==> config.mk <==
export PLATFORM = asap7
export DESIGN_NAME = seq_mult_signed_param_flat
export DESIGN_NICKNAME = d
export VERILOG_FILES = /design/src/rtl/seq_mult_signed_param_if.sv /design/src/rtl/seq_mult_signed_param.sv /design/src/flat_wrapper.sv
export SDC_FILE = /design/constraint.sdc
export NUM_CORES = 1
export LEC_CHECK = 0
export BUFFER_PORTS_ARGS = -buffer_cell BUFx2_ASAP7_75t_R
export CAP_MARGIN = 10
export CORE_MARGIN = 1
export CORE_UTILIZATION = 35
export CORNER = BC
export CTS_BUF_LIST = BUFx16f_ASAP7_75t_R
export CTS_CLUSTER_SIZE = 10
export DETAILED_ROUTE_END_ITERATION = 10
export SYNTH_ARGS = -nofsm -noshare
export SYNTH_HDL_FRONTEND = slang
export SYNTH_SLANG_ARGS = --single-unit
==> constraint.sdc <==
# times in ps, capacitances in fF
create_clock -name clk -period 919 [get_ports clk]
set_input_delay 137.85 -clock clk [delete_from_list [all_inputs] [get_ports clk]]
set_output_delay 137.85 -clock clk [all_outputs]
set_load 1 [all_outputs]
==> src/rtl/seq_mult_signed_param_if.sv <==
// seq_mult_signed_param_if: start/busy/data_valid handshake bundle for the sequential signed multiplier
interface seq_mult_signed_param_if #(
    parameter int N = 8,
    parameter int M = 9,
    parameter int OUT_W = N + M
);
    logic                    start;
    logic signed [N-1:0]     in_a;
    logic signed [M-1:0]     in_b;
    logic                    busy;
    logic                    data_valid;
    logic signed [OUT_W-1:0] out;
    logic                    ovf;
    modport master (output start, in_a, in_b, input busy, data_valid, out, ovf);
    modport slave (input start, in_a, in_b, output busy, data_valid, out, ovf);
endinterface

==> src/rtl/seq_mult_signed_param.sv <==
// seq_mult_signed_param: shift-add signed multiplier, one bit of in_a per clock, with rescale, rounding and saturation
module seq_mult_signed_param #(
    parameter int N = 8,
    parameter int M = 9,
    parameter int FRAC = 0,
    parameter int ROUND = 0,
    parameter int OUT_W = N + M
) (
    input logic clk,
    input logic rst_n,
    seq_mult_signed_param_if.slave bus
);
    localparam int W = N + M;
    localparam int CW = N > 1 ? $clog2(N) : 1;
    localparam int XW = (W + 1 > OUT_W ? W + 1 : OUT_W) + 1;
    localparam int RS = FRAC > 0 ? FRAC - 1 : 0;
    localparam logic signed [W:0] RND = (ROUND != 0 && FRAC > 0) ? (W + 1)'(1) << RS : '0;
    localparam logic signed [XW-1:0] OMAX = (XW'(1) << (OUT_W - 1)) - XW'(1);
    localparam logic signed [XW-1:0] OMIN = -(XW'(1) << (OUT_W - 1));
    typedef enum logic [1:0] {IDLE, MUL, FIN} state_t;
    state_t state;
    logic [N-1:0] a;
    logic signed [W-1:0] b, acc, term, acc_nxt;
    logic [CW-1:0] count;
    logic last;
    logic signed [W:0] sum, r;
    logic signed [XW-1:0] rx;
    logic signed [OUT_W-1:0] sat_out;
    logic sat_ovf;
    // The sign bit of a carries weight -2^(N-1), so the last step subtracts.
    always_comb begin
        last = count == CW'(N - 1);
        term = a[count] ? b <<< count : '0;
        acc_nxt = last ? acc - term : acc + term;
        sum = {acc[W-1], acc} + RND;
        r = sum >>> FRAC;
        rx = {{(XW - W - 1){r[W]}}, r};
        sat_ovf = (rx > OMAX) || (rx < OMIN);
        sat_out = rx > OMAX ? OMAX[OUT_W-1:0] : rx < OMIN ? OMIN[OUT_W-1:0] : rx[OUT_W-1:0];
    end
    always_ff @(posedge clk or negedge rst_n) begin
        if (!rst_n) begin
            state <= IDLE;
            bus.busy <= 1'b0;
            bus.data_valid <= 1'b0;
            bus.out <= '0;
            bus.ovf <= 1'b0;
            count <= '0;
            acc <= '0;
            a <= '0;
            b <= '0;
        end else begin
            bus.data_valid <= 1'b0;
            case (state)
                IDLE: if (bus.start) begin
                    a <= bus.in_a;
                    b <= {{N{bus.in_b[M-1]}}, bus.in_b};
                    acc <= '0;
                    count <= '0;
                    bus.busy <= 1'b1;
                    state <= MUL;
                end
                MUL: begin
                    acc <= acc_nxt;
                    count <= last ? '0 : count + 1'b1;
                    state <= last ? FIN : MUL;
                end
                FIN: begin
                    bus.out <= sat_out;
                    bus.ovf <= sat_ovf;
                    bus.data_valid <= 1'b1;
                    bus.busy <= 1'b0;
                    state <= IDLE;
                end
                default: state <= IDLE;
            endcase
        end
    end
endmodule

==> src/flat_wrapper.sv <==
// flat-port wrapper written by rule: the top's interface ports become plain ports
module seq_mult_signed_param_flat 
#(
    parameter int N = 8,
    parameter int M = 9,
    parameter int FRAC = 0,
    parameter int ROUND = 0,
    parameter int OUT_W = N + M
)
  (clk, rst_n, bus_start, bus_in_a, bus_in_b, bus_busy, bus_data_valid, bus_out, bus_ovf);
  seq_mult_signed_param_if #(.N(N), .M(M), .OUT_W(OUT_W)) bus_i ();
  input logic clk;
  input logic rst_n;
  input wire logic [$bits(bus_i.start)-1:0] bus_start;
  input wire logic [$bits(bus_i.in_a)-1:0] bus_in_a;
  input wire logic [$bits(bus_i.in_b)-1:0] bus_in_b;
  output wire logic [$bits(bus_i.busy)-1:0] bus_busy;
  output wire logic [$bits(bus_i.data_valid)-1:0] bus_data_valid;
  output wire logic [$bits(bus_i.out)-1:0] bus_out;
  output wire logic [$bits(bus_i.ovf)-1:0] bus_ovf;
  assign bus_i.start = bus_start;
  assign bus_i.in_a = bus_in_a;
  assign bus_i.in_b = bus_in_b;
  assign bus_busy = bus_i.busy;
  assign bus_data_valid = bus_i.data_valid;
  assign bus_out = bus_i.out;
  assign bus_ovf = bus_i.ovf;
  seq_mult_signed_param #(.N(N), .M(M), .FRAC(FRAC), .ROUND(ROUND), .OUT_W(OUT_W)) u_core (.clk(clk), .rst_n(rst_n), .bus(bus_i));
endmodule
Word-level counts from Yosys, hierarchy flattened:

Cells that the tools add are included.

* output and inout port bits: 20
* logic and storage cells: 44
* register bits after elaboration: 59
* input bits: 20

* magnitude comparators: 3
* shift-type cells: 1
* add/sub/neg operators: 3
* reduce and logical (&&, ||, !) cells: 7
* equality and inequality tests: 4
* multiplexer cells: 17

Operators with widths (number)
* $mux 17: 5
* $pmux 17 s2: 1
* $add 17x17->17: 1
* $gt 17x17->1 const B: 1
* $lt 17x17->1 const B: 1
* $sshl 17x3->17: 1
* $sub 17x17->17: 1
* $mux 3: 2
* $pmux 3 s2: 1
* $reduce_and 2->1: 3
* $lt 3x4->1 const B: 1
* $mux 2: 2
* $pmux 2 s2: 1
* $reduce_bool 2->1: 2
* $add 3x1->3 const B: 1
* $bmux 1 s3: 1
* $eq 3x3->1 const B: 1
* $mux 1: 3
* $eq 2x1->1 const B: 1
* $eq 2x2->1 const B: 1
* $logic_not 2->1: 1
* $ne 2x2->1 const B: 1
* $pmux 1 s2: 1
* $logic_or 1x1->1: 1

Logic depth before layout (Yosys ltp):

Gate-level depths: netlist of the first run.

* word-level depth: 6
* depth in mapped cells: 17
* depth with buffers taken out: 15

Worst setup path after synthesis of the first run:

Ideal clock, no wire load.

* path kind: reg2reg
* start: register u_core.count[2]
* end: register u_core.acc[12]
* period minus slack after synthesis: 436.2 ps
* path buffers: 2
* required time: 903.9 ps
* slack: 482.8 ps
* library setup time: 15.1 ps
* arrival: 421.1 ps
* stages on the path, launching flop included: 17
* cell sequence: DFFASRHQNx1 > BUFx2 > AND2x2 > AO21x1 > BUFx2 > NAND2x1 > FAx1 > AO21x1 > AO22x1 > AOI22x1 > AO211x2 > AND4x1 > AO221x2 > AND2x2 > XNOR2x2 > OA211x2 > AOI21x1

* longest elaborated chain between the ends: 6
* elaborated cells on any way between the ends: 9
* classes of those cells: add/sub: 2; eq/ne: 1; shift: 1; mux: 5

Ends and longest elaborated chain
* from (decl): line seq_mult_signed_param.sv:24 `logic [CW-1:0] count;`
* from (signal assigned): line seq_mult_signed_param.sv:65 `count <= last ? '0 : count + 1'b1;`
* $bmux 1 s3: line seq_mult_signed_param.sv:33 `term = a[count] ? b <<< count : '0;`
* $mux 1 (not written as such): line seq_mult_signed_param.sv:33
* $mux 17: line seq_mult_signed_param.sv:33
* $add 17x17->17 or $sub 17x17->17 (tied branches): line seq_mult_signed_param.sv:34 `acc_nxt = last ? acc - term : acc + term;`
* $mux 17 *: line seq_mult_signed_param.sv:34
* $pmux 17 s2 *: line seq_mult_signed_param.sv:54 `case (state)`
* to (signal assigned): line seq_mult_signed_param.sv:64 `acc <= acc_nxt;`
* to (decl): line seq_mult_signed_param.sv:23 `logic signed [W-1:0] b, acc, term, acc_nxt;`

Every way passes the cells marked *; elsewhere a longest branch is shown, timed or not. The select of a mux whose other input is x is not followed.
A chain may end at the register's enable or synchronous reset.

Worst setup path in the final report of the first run:

* start: register u_core.count[1]
* end: register u_core.acc[12]

The elaborated chain is that of the path after synthesis.

==> results_tabular.tex, run 1 <==
\begin{tabular}{lr}
\hline
Metric & Value \\
\hline
\multicolumn{2}{l}{\textbf{Outcome}} \\
\quad Result of the run & finished clean \\
\multicolumn{2}{l}{\textbf{Worst setup path}} \\
\quad Worst setup path class & reg -> reg \\
\quad Critical Path AT & 645 ps \\
\quad Critical path capture point type & flip-flop \\
\quad Required time of the worst setup path & 941 ps \\
\quad Launching element type of the critical path & flip-flop \\
\quad Timing startpoint of the critical path & u\_core.count[1]\$\_DFFE\_PN0P\_ \\
\quad Startpoint of the most critical register-to-register path & u\_core.count[1]\$\_DFFE\_PN0P\_ \\
\quad Critical path peak fanout & 38 \\
\multicolumn{2}{l}{\textbf{Run}} \\
\quad Max-cap check violation count & 0 \\
\multicolumn{2}{l}{\textbf{CTS}} \\
\quad Number of buffers inserted for hold repair after clock tree synthesis & 0 \\
\quad Clk sink count & 58 \\
\quad Clock latency on the worst-skew pair & 38 ps \\
\quad CTS tree & built \\
\quad Post-CTS setup buffer count & 0 \\
\quad CTS H-tree depth & 3 \\
\quad Max Root-Sink Buffers & 2 \\
\quad Clock-pin slew on the worst setup and hold paths & 8 ps \\
\quad Resized Gates After CTS & 0 \\
\quad CTS buffer count & 9 \\
\quad Cell at the root of the clock tree & BUFx16f \\
\multicolumn{2}{l}{\textbf{Die}} \\
\quad Die footprint & 263 um2 \\
\quad Starting utilization of the core area & 35.5\% \\
\quad Core footprint & 199 um2 \\
\quad Number of top-level design ports & 40 \\
\quad Horizontal die dimension & 16.2 um \\
\quad Number of standard-cell rows in the floorplan & 52 \\
\quad Die Y-Extent & 16.2 um \\
\multicolumn{2}{l}{\textbf{Cells and area}} \\
\quad Footprint of the multi-input gates & 44.0 um2 \\
\quad Register area & 22.0 um2 \\
\quad Number of non-filler instances in the completed layout & 705 \\
\quad Growth of design area from synthesis to finish & 13.0\% \\
\quad Final layout net count & 618 \\
\quad Share of post-route cells with drive strength above 1 & 32.9\% \\
\quad Summed area of non-filler cells in the final layout & 79.8 um2 \\
\quad Commonest cells after routing, fill and taps aside & DFFASRHQNx1, TIEHIx1, INVx1 \\
\quad Final core area utilization & 40.2\% \\
\quad Final-layout fill cell count & 975 \\
\quad Antenna cells & 0 \\
\multicolumn{2}{l}{\textbf{Drt}} \\
\quad DRT iter0 DRCs & 117 \\
\quad Antenna Violating Nets Remaining & 0 \\
\quad Final routed wire length divided by cell count & 1.94 um \\
\quad Sum of routed wire length over all layers & 1370 um \\
\quad Detail-routed via count per cell & 7.09 \\
\quad Pre-antenna DRT Iters & 3 \\
\quad Number of design rule violations left after detail routing & 0 \\
\quad Routed via count & 5000 \\
\multicolumn{2}{l}{\textbf{Timing}} \\
\quad RSZ-0062 raised after global routing & false \\
\quad Post-route fraction of the period consumed by the critical path & 67.9\% \\
\quad Final Hold Vio Count & 0 \\
\quad Actual slew at the worst max-slew pin & 231 ps \\
\quad \# setup viols final & 0 \\
\quad Clock Skews & 3.48 ps \\
\quad Minimum period implied by the final worst setup slack & 624 ps \\
\quad Worst relative slew slack & 27.7\% \\
\quad Final-report max-slew violation count & 0 \\
\quad Maximum clock frequency & 1.60 GHz \\
\quad Total Negative Setup Slacks & 0 ps \\
\multicolumn{2}{l}{\textbf{Hold path}} \\
\quad Worst hold path class & reg -> reg \\
\quad Startpoint of the tightest hold check path & u\_core.acc[1]\$\_DFFE\_PN0P\_ \\
\multicolumn{2}{l}{\textbf{Place}} \\
\quad DPL Wire Length & 1020 um \\
\quad Routability congestion estimate from global placement & 0.542 \\
\quad Cell area after placement & 76.6 um2 \\
\quad \# placed instances & 690 \\
\quad Buffers on Ports & 38 \\
\multicolumn{2}{l}{\textbf{Global route}} \\
\quad Largest net degree at the start of global routing & 59 \\
\quad Global-route wire length before repair & 2250 um \\
\quad All-Layer GR Usage & 6.50\% \\
\quad Number of global-route vias before repair & 4594 \\
\quad Leftover overflow at the end of global routing & 0 \\
\multicolumn{2}{l}{\textbf{Synth}} \\
\quad Fraction of registers with async set/reset & 100\% \\
\quad Average cell area after synthesis & 0.136 um2 \\
\quad Sequential cell area fraction in the yosys report & 31.1\% \\
\quad Yosys warning total & 1 \\
\quad Most common flop cell mapped by yosys & DFFASRHQNx1 \\
\quad Synthesized netlist cell count & 518 \\
\quad Post-synthesis instance area & 70.6 um2 \\
\quad FF+latch count, synth & 58 \\
\quad Count of distinct cell types in the synthesized netlist & 49 \\
\hline
\end{tabular}
## layer usage
layer	vias up	global-route usage [%]	wire length [um]
M1	1939	-	-
M6	0	0	0
M4	20	2.15	97
M5	0	1.54	23
M7	-	0	0
M3	185	12.2	638
M2	2856	16.0	607
## cell families (layout without fill, tap and decap cells)
kind of cell | count (synthesis) | after routing | share of synthesized area [%]
simple gates | 162 | 162 | 22.0
flops | 58 | 58 | 31.1
fa+ha+maj | 6 | 6 | 1.22
buf+inv | 77 | 103 | 6.42
xor+xnor | 35 | 35 | 8.01
other cells | 2 | 59 | 0.124
compound gates | 178 | 178 | 31.1
## per-stage QoR
step	worst slack, ps	hold slack [ps]
6_report	295	40.0
5_1_grt	271	40.5
4_1_cts	301	39.7
3_5_place_dp	304	39.6
3_3_place_gp	315	39.1
2_1_floorplan	483	37.5
## worst max-delay path, cell delays in order, from the launching register on
cell and delay (ps):
DFFASRHQNx1 117, INVx1 83, AOI211x1 39, AO21x1 55
NAND2x1 38, FAx1 33, AO21x1 21, AO22x1 26
AOI22x1 18, AO211x2 26, AND4x1 28, AO221x2 32
AND2x2 18, XNOR2x2 26, OA211x2 23, AOI21x1 9
## area by class of cell
cell class / instances / area share [%]
clock inverter: 6 / 0.439
multi-input combinational: 381 / 55.1
timing repair buffer: 38 / 3.47
tap: 104 / 3.80
inverter: 50 / 2.76
clock buffer: 9 / 3.62
sequential: 58 / 27.6
tie: 59 / 3.23
## sequential cells by signal, indices dropped and copies added, names as in the netlist
| signal | count |
|---|---|
| u_core.acc | 17 |
| u_core.count | 3 |
| u_core.state | 2 |
| u_core.bus.busy | 1 |
| u_core.bus.data_valid | 1 |
| u_core.b | 9 |
| u_core.bus.out | 17 |
| u_core.a | 8 |
## synthesized netlist by cell type (2+ instances only)
cell type	n	share of area [%]
XNOR2x1	2	0.50
OAI21x1	15	2.5
MAJx2	5	0.93
AO22x1	5	0.93
AO221x1	6	1.2
AOI211x1	7	1.7
OA33x2	2	0.41
INVx1	49	3.0
BUFx6f	2	0.41
AOI22x1	3	0.62
AND3x1	15	1.9
OA211x2	14	2.3
NAND2x1	31	3.8
OR3x1	21	2.6
AND4x1	6	0.87
AO21x1	43	5.3
OR4x1	8	1.2
AOI21x1	7	1.2
XNOR2x2	23	5.2
AOI221x1	2	0.58
OAI22x1	4	0.83
AO211x2	7	2.3
AND5x2	2	0.83
AO32x1	10	1.7
NOR3x1	5	1.1
DFFASRHQNx1	58	31
OA31x2	2	0.62
OA21x2	39	5.6
AO31x2	6	2.0
OR5x1	3	0.50
BUFx2	22	2.3
AND2x2	22	2.7
NOR2x1	37	4.6
OA22x2	3	0.62
XOR2x2	9	2.0
OR2x2	7	0.87
NAND3x1	3	0.68
BUFx3	2	0.25
## final timing paths
check | depth (start not counted) | slack [ps] | endpoint
worst max-delay path | 15 | 295 | u_core.acc[12]$_DFFE_PN0P_
worst min-delay path | 1 | 40 | u_core.acc[1]$_DFFE_PN0P_
worst max register to register | 15 | 295 | u_core.acc[12]$_DFFE_PN0P_
worst min register to register | 1 | 40 | u_core.acc[1]$_DFFE_PN0P_
max in group asynchronous | 1 | 737 | u_core.b[1]$_DFFE_PN0P_
min in group asynchronous | 1 | 140 | u_core.bus.out[12]$_DFFE_PN0P_
Power of run 1 is not shown: default switching activity piles up to over one toggle a cycle in this logic, so the estimate is an artifact.
==> inputs of run 2 (changes only) <==
--- a/config.mk
+++ b/config.mk
@@ -5,6 +5,7 @@
 export SDC_FILE = /design/constraint.sdc
 export NUM_CORES = 1
 export LEC_CHECK = 0
+export ABC_AREA = 1
 export BUFFER_PORTS_ARGS = -buffer_cell BUFx2_ASAP7_75t_R
 export CAP_MARGIN = 10
 export CORE_MARGIN = 1
==> constraint.sdc (replaced) <==
# times in ps, capacitances in fF
create_clock -name clk -period 632 [get_ports clk]
set_input_delay 94.8 -clock clk [delete_from_list [all_inputs] [get_ports clk]]
set_output_delay 94.8 -clock clk [all_outputs]
set_load 1 [all_outputs]
==> results_tabular.tex, run 2 <==
\begin{tabular}{lr}
\hline
Metric & Value \\
\hline
\multicolumn{2}{l}{\textbf{Worst setup path}} \\
\quad Delay of the slowest cell on the worst path & 57 ps \\
\quad List of cells traversed by the critical path & BUFx3 > INVx2 > OAI21x1 > AOI21x1 > NOR2x2 > AO21x1 > INVx2 > NOR2x1 > AOI21x1 > XNOR2x2 > NAND2x1 > AOI21x1 > AOI21x1 > NOR2x1 > OAI21x1 > NAND2x1 > OAI21x1 \\
\quad Slowest cell on the critical path & INVx2 \\
\quad Launching element type of the critical path & flip-flop \\
\quad Critical Path AT & 487 ps \\
\quad Worst setup path class & reg -> reg \\
\quad Destination of the worst register-to-register timing path & u\_core.acc[15]\$\_DFFE\_PN0P\_ \\
\quad Critical path capture point type & flip-flop \\
\quad Reg2reg setup slack & 166 ps \\
\quad Startpoint of the most critical register-to-register path & u\_core.count[1]\$\_DFFE\_PN0P\_ \\
\quad R2R depth & 17 \\
\quad Critical path peak fanout & 26 \\
\quad Library cell appearing most often on the critical path & AOI21x1 \\
\quad Required time of the worst setup path & 653 ps \\
\multicolumn{2}{l}{\textbf{Synth}} \\
\quad Count of distinct cell types in the synthesized netlist & 38 \\
\quad Synthesized netlist cell count & 652 \\
\quad Cell taking the most area after synthesis & DFFASRHQNx1 \\
\quad Post-synthesis instance area & 78.8 um2 \\
\quad Yosys top cell area share & 27.9\% \\
\quad List of most frequent post-synthesis cells & NOR2x1, INVx1, OAI21x1 \\
\quad Most common flop cell mapped by yosys & DFFASRHQNx1 \\
\quad Fraction of registers with async set/reset & 100\% \\
\quad Average cell area after synthesis & 0.121 um2 \\
\quad Leading post-synthesis cells by cell area & DFFASRHQNx1, NOR2x1, OAI21x1 \\
\quad Most frequently used cell type in the post-synthesis netlist & NOR2x1 \\
\quad Yosys warning total & 1 \\
\quad Sequential cell area fraction in the yosys report & 27.9\% \\
\quad FF+latch count, synth & 58 \\
\multicolumn{2}{l}{\textbf{Outcome}} \\
\quad Result of the run & finished clean \\
\multicolumn{2}{l}{\textbf{Place}} \\
\quad Buffers on Ports & 38 \\
\quad Routability congestion estimate from global placement & 0.546 \\
\quad DPL Wire Length & 1070 um \\
\multicolumn{2}{l}{\textbf{CTS}} \\
\quad Clk sink count & 58 \\
\quad Clock latency on the worst-skew pair & 39 ps \\
\quad CTS H-tree depth & 3 \\
\quad Resized Gates After CTS & 0 \\
\quad Post-CTS setup buffer count & 0 \\
\quad CTS tree & built \\
\quad CTS buffer count & 9 \\
\quad Number of buffers inserted for hold repair after clock tree synthesis & 0 \\
\quad Clock-pin slew on the worst setup and hold paths & 8 ps \\
\quad Max Root-Sink Buffers & 2 \\
\quad Cell at the root of the clock tree & BUFx16f \\
\multicolumn{2}{l}{\textbf{Drt}} \\
\quad Routed via count & 5293 \\
\quad Number of design rule violations left after detail routing & 0 \\
\quad DRT iter0 DRCs & 132 \\
\quad Pre-antenna DRT Iters & 3 \\
\quad Detail-routed via count per cell & 6.23 \\
\quad Final routed wire length divided by cell count & 1.64 um \\
\quad Antenna Violating Nets Remaining & 0 \\
\quad Sum of routed wire length over all layers & 1390 um \\
\multicolumn{2}{l}{\textbf{Global route}} \\
\quad Global-route wire length before repair & 2340 um \\
\quad Number of global-route vias before repair & 4937 \\
\quad Largest net degree at the start of global routing & 59 \\
\quad All-Layer GR Usage & 6.31\% \\
\quad Leftover overflow at the end of global routing & 0 \\
\multicolumn{2}{l}{\textbf{Hold path}} \\
\quad Hold-critical path endpoint & u\_core.bus.busy\$\_DFFE\_PN0P\_ \\
\quad Worst hold path class & reg -> reg \\
\quad Worst hold path depth & 1 \\
\quad Startpoint of the tightest hold check path & u\_core.bus.busy\$\_DFFE\_PN0P\_ \\
\multicolumn{2}{l}{\textbf{Run}} \\
\quad Max-cap check violation count & 0 \\
\multicolumn{2}{l}{\textbf{Timing}} \\
\quad Final Hold Vio Count & 0 \\
\quad Minimum period implied by the final worst setup slack & 466 ps \\
\quad Actual slew at the worst max-slew pin & 203 ps \\
\quad Clock Skews & 4.00 ps \\
\quad Total Negative Setup Slacks & 0 ps \\
\quad \# setup viols final & 0 \\
\quad Final-report max-slew violation count & 0 \\
\quad Post-route fraction of the period consumed by the critical path & 73.7\% \\
\quad RSZ-0062 raised after global routing & false \\
\quad Maximum clock frequency & 2.15 GHz \\
\quad Worst relative slew slack & 36.4\% \\
\multicolumn{2}{l}{\textbf{Cells and area}} \\
\quad Final-layout fill cell count & 1231 \\
\quad Growth of design area from synthesis to finish & 11.9\% \\
\quad Antenna cells & 0 \\
\quad Top flop regs & u\_core.acc (17), u\_core.bus.out (17), u\_core.b (9) \\
\quad Final layout net count & 755 \\
\quad Most common cell after layout, fill and taps aside & NOR2x1 \\
\quad Commonest cells after routing, fill and taps aside & NOR2x1, INVx1, OAI21x1 \\
\quad Share of post-route cells with drive strength above 1 & 17.3\% \\
\multicolumn{2}{l}{\textbf{Die}} \\
\quad Horizontal die dimension & 17.0 um \\
\quad Number of top-level design ports & 40 \\
\quad Core footprint & 222 um2 \\
\quad Starting utilization of the core area & 35.5\% \\
\quad Die Y-Extent & 17.0 um \\
\quad Number of standard-cell rows in the floorplan & 55 \\
\quad Die footprint & 289 um2 \\
\hline
\end{tabular}
==> run 2: changes by cell type after synthesis, moves of 8 or more <==
cell / delta
OA21x2: -35
XNOR2x2: -17
NOR2x1: +64
NAND3x1: +8
OA211x2: -13
AOI21x1: +62
OR3x1: -20
OR4x1: -8
OAI21x1: +58
NAND2x1: +34
AND3x1: -8
AO21x1: +8
INVx1: +42
NOR2x2: +8
==> run 2: how the worst max path moves through the flow <==
| stage | from | to |
|---|---|---|
| 2_1_floorplan | u_core.count[0]$_DFFE_PN0P_ | u_core.acc[16]$_DFFE_PN0P_ |
| 3_3_place_gp | u_core.count[1]$_DFFE_PN0P_ | u_core.acc[15]$_DFFE_PN0P_ |
| 3_5_place_dp | u_core.count[1]$_DFFE_PN0P_ | u_core.acc[16]$_DFFE_PN0P_ |
| 4_1_cts | u_core.count[1]$_DFFE_PN0P_ | u_core.acc[15]$_DFFE_PN0P_ |
| 5_1_grt | u_core.count[1]$_DFFE_PN0P_ | u_core.acc[15]$_DFFE_PN0P_ |
| 6_report | u_core.count[1]$_DFFE_PN0P_ | u_core.acc[15]$_DFFE_PN0P_ |
==> run 2: per-layer routing <==
metal	wire length [um]	global-route usage, %	share of wire (%)	up-vias
M4	84	1.70	6.0	28
M3	649	11.8	47	179
M6	0	0	0	0
M2	631	15.9	45	2889
M7	0	0	0	-
M1	-	-	-	2197
M5	25	1.58	1.8	0
==> run 2: layout make-up <==
type,instances,area [um2],share of cell area [%]
tie,59,2.58,2.93
clock buffer,9,2.89,3.27
clock inverter,7,0.467,0.529
multi-input combinational,462,49.3,55.9
timing repair buffer,43,3.21,3.64
inverter,101,4.59,5.21
sequential,58,22.0,24.9
tap,110,3.21,3.64
==> run 2: metrics by stage <==
| stage | hold slack (ps) | instance area (um2) | utilization (%) | std cells | worst slack (ps) |
|---|---|---|---|---|---|
| finish | 38.2 | 88.2 | 39.7 | 849 | 166 |
| global route | 39.6 | 88.2 | 39.7 | 849 | 149 |
| CTS | 38.9 | 88.2 | 39.7 | 849 | 169 |
| detailed placement | 38.7 | 84.8 | 38.2 | 833 | 172 |
| global placement | 37.4 | 84.8 | 38.2 | 833 | 178 |
| floorplan | 36.4 | 81.3 | - | 709 | 279 |
==> run 2: kinds of logic after synthesis <==
logic type | count (synthesis) | synth area share, %
simple gates | 230 | 28.9
compound gates | 213 | 29.7
buf+inv | 130 | 9.47
flops | 58 | 27.9
xor+xnor | 17 | 3.48
fa+ha+maj | 2 | 0.426
other cells | 2 | 0.111
==> run 2: critical path, delay by kind of cell (launching register included) <==
family	cells	cell delay (ps)
compound gates	8	152
xor+xnor	1	29
buf+inv	3	117
flops	1	38
simple gates	5	100
Power of run 2 is left out for the same reason.
==> inputs of run 3 (changes only) <==
==> constraint.sdc (replaced) <==
# times in ps, capacitances in fF
create_clock -name clk -period 450 [get_ports clk]
set_input_delay 67.5 -clock clk [delete_from_list [all_inputs] [get_ports clk]]
set_output_delay 67.5 -clock clk [all_outputs]
set_load 1 [all_outputs]
==> results_tabular.tex, run 3 (same netlist as run 2, synthesis figures left out) <==
\begin{tabular}{lr}
\hline
Metric & Value \\
\hline
\multicolumn{2}{l}{\textbf{Outcome}} \\
\quad Result of the run & finished clean \\
\multicolumn{2}{l}{\textbf{Global route}} \\
\quad Leftover overflow at the end of global routing & 0 \\
\quad Largest net degree at the start of global routing & 59 \\
\quad All-Layer GR Usage & 6.29\% \\
\quad Global-route wire length before repair & 2340 um \\
\quad Number of global-route vias before repair & 4825 \\
\multicolumn{2}{l}{\textbf{CTS}} \\
\quad Number of buffers inserted for hold repair after clock tree synthesis & 0 \\
\quad Cell at the root of the clock tree & BUFx16f \\
\quad CTS H-tree depth & 3 \\
\quad Resized Gates After CTS & 0 \\
\quad Max Root-Sink Buffers & 2 \\
\quad Clock-pin slew on the worst setup and hold paths & 8 ps \\
\quad Clk sink count & 58 \\
\quad CTS buffer count & 9 \\
\quad CTS tree & built \\
\quad Clock latency on the worst-skew pair & 38 ps \\
\quad Post-CTS setup buffer count & 0 \\
\multicolumn{2}{l}{\textbf{Drt}} \\
\quad Number of design rule violations left after detail routing & 0 \\
\quad Detail-routed via count per cell & 6.15 \\
\quad DRT iter0 DRCs & 98 \\
\quad Pre-antenna DRT Iters & 4 \\
\quad Antenna Violating Nets Remaining & 0 \\
\quad Sum of routed wire length over all layers & 1400 um \\
\quad Routed via count & 5231 \\
\quad Final routed wire length divided by cell count & 1.64 um \\
\multicolumn{2}{l}{\textbf{Worst setup path}} \\
\quad Worst setup path class & reg -> reg \\
\quad Required time of the worst setup path & 472 ps \\
\quad Destination of the worst register-to-register timing path & u\_core.acc[15]\$\_DFFE\_PN0P\_ \\
\quad Library cell appearing most often on the critical path & AOI21x1 \\
\quad Launching element type of the critical path & flip-flop \\
\quad Slowest cell on the critical path & DFFASRHQNx1 \\
\quad Critical Path AT & 433 ps \\
\quad Reg2reg setup slack & 39 ps \\
\quad Critical path peak fanout & 11 \\
\quad Critical path capture point type & flip-flop \\
\quad R2R depth & 17 \\
\quad Startpoint of the most critical register-to-register path & u\_core.count[0]\$\_DFFE\_PN0P\_ \\
\quad List of cells traversed by the critical path & BUFx3 > NOR2x1 > OAI21x1 > AOI21x1 > NOR2x2 > AO21x1 > INVx2 > NOR2x1 > AOI21x1 > XNOR2x2 > NAND2x1 > AOI21x1 > AOI21x1 > NOR2x1 > OAI21x1 > NAND2x1 > OAI21x1 \\
\quad Delay of the slowest cell on the worst path & 50 ps \\
\multicolumn{2}{l}{\textbf{Cells and area}} \\
\quad Antenna cells & 0 \\
\quad Growth of design area from synthesis to finish & 12.1\% \\
\quad Top flop regs & u\_core.acc (17), u\_core.bus.out (17), u\_core.b (9) \\
\quad Share of post-route cells with drive strength above 1 & 17.2\% \\
\quad Final layout net count & 756 \\
\quad Most common cell after layout, fill and taps aside & NOR2x1 \\
\quad Final-layout fill cell count & 1210 \\
\quad Commonest cells after routing, fill and taps aside & NOR2x1, INVx1, OAI21x1 \\
\quad Number of non-filler instances in the completed layout & 850 \\
\multicolumn{2}{l}{\textbf{Timing}} \\
\quad Final Hold Vio Count & 0 \\
\quad Maximum clock frequency & 2.43 GHz \\
\quad Worst relative slew slack & 21.6\% \\
\quad Post-route fraction of the period consumed by the critical path & 91.4\% \\
\quad \# setup viols final & 0 \\
\quad Actual slew at the worst max-slew pin & 251 ps \\
\quad Final-report max-slew violation count & 0 \\
\quad Clock Skews & 3.37 ps \\
\quad RSZ-0062 raised after global routing & false \\
\quad Minimum period implied by the final worst setup slack & 411 ps \\
\quad Total Negative Setup Slacks & 0 ps \\
\multicolumn{2}{l}{\textbf{Die}} \\
\quad Die Y-Extent & 17.0 um \\
\quad Number of top-level design ports & 40 \\
\quad Starting utilization of the core area & 35.5\% \\
\quad Core footprint & 222 um2 \\
\quad Number of standard-cell rows in the floorplan & 55 \\
\quad Horizontal die dimension & 17.0 um \\
\quad Die footprint & 289 um2 \\
\multicolumn{2}{l}{\textbf{Place}} \\
\quad \# placed instances & 834 \\
\quad Routability congestion estimate from global placement & 0.543 \\
\quad DPL Wire Length & 1090 um \\
\quad Buffers on Ports & 38 \\
\multicolumn{2}{l}{\textbf{Hold path}} \\
\quad Hold-critical path endpoint & u\_core.acc[1]\$\_DFFE\_PN0P\_ \\
\quad Worst hold path depth & 1 \\
\quad Startpoint of the tightest hold check path & u\_core.acc[1]\$\_DFFE\_PN0P\_ \\
\quad Worst hold path class & reg -> reg \\
\multicolumn{2}{l}{\textbf{Run}} \\
\quad Max-cap check violation count & 0 \\
\hline
\end{tabular}
==> run 3: cell types whose count changed in the layout (fill, tap and decap cells not counted), sizes merged <==
cell	before	now
BUF	52	53
==> run 3: worst max-delay path: cells and delay by family, from the launching register on <==
family	cells	cell delay, ps
flops	1	50
simple gates	6	115
buf+inv	2	52
compound gates	8	141
xor+xnor	1	28
==> run 3: metrics by stage <==
step	util [%]	hold WS [ps]	worst slack [ps]	area [um2]
final	39.8	37.5	38.9	88.3
after global routing	39.8	39.1	22.6	88.3
after CTS	39.8	37.7	40.6	88.3
after detailed placement	38.3	37.6	43.8	85.0
after global placement	38.3	37.5	50.6	85.0
after floorplan	-	36.4	97.1	81.3
==> run 3: worst max path at each step <==
stage	to	slack [ps]	startpoint	depth (start not counted)
finish	u_core.acc[15]$_DFFE_PN0P_	39	u_core.count[0]$_DFFE_PN0P_	17
global route	u_core.acc[16]$_DFFE_PN0P_	23	u_core.count[0]$_DFFE_PN0P_	19
CTS	u_core.acc[15]$_DFFE_PN0P_	41	u_core.count[0]$_DFFE_PN0P_	17
detailed placement	u_core.acc[15]$_DFFE_PN0P_	44	u_core.count[0]$_DFFE_PN0P_	17
global placement	u_core.acc[15]$_DFFE_PN0P_	51	u_core.count[0]$_DFFE_PN0P_	17
floorplan	u_core.acc[16]$_DFFE_PN0P_	97	u_core.count[0]$_DFFE_PN0P_	20
==> run 3: area by class of cell <==
cell class | instances | area [um2] | share of cell area [%]
clock inverter | 7 | 0.452 | 0.512
multi-input combinational | 462 | 49.3 | 55.8
sequential | 58 | 22.0 | 24.9
clock buffer | 9 | 2.89 | 3.27
inverter | 101 | 4.59 | 5.20
timing repair buffer | 44 | 3.35 | 3.80
tap | 110 | 3.21 | 3.63
tie | 59 | 2.58 | 2.92
==> run 3: per-layer routing <==
layer	vias to the layer above	wire (um)	track usage, %
M7	-	0	0.0794
M3	161	647	11.6
M1	2200	-	-
M4	27	88	1.70
M6	0	0	0
M5	0	28	1.55
M2	2843	631	15.9
Power of run 3 is left out for the same reason.
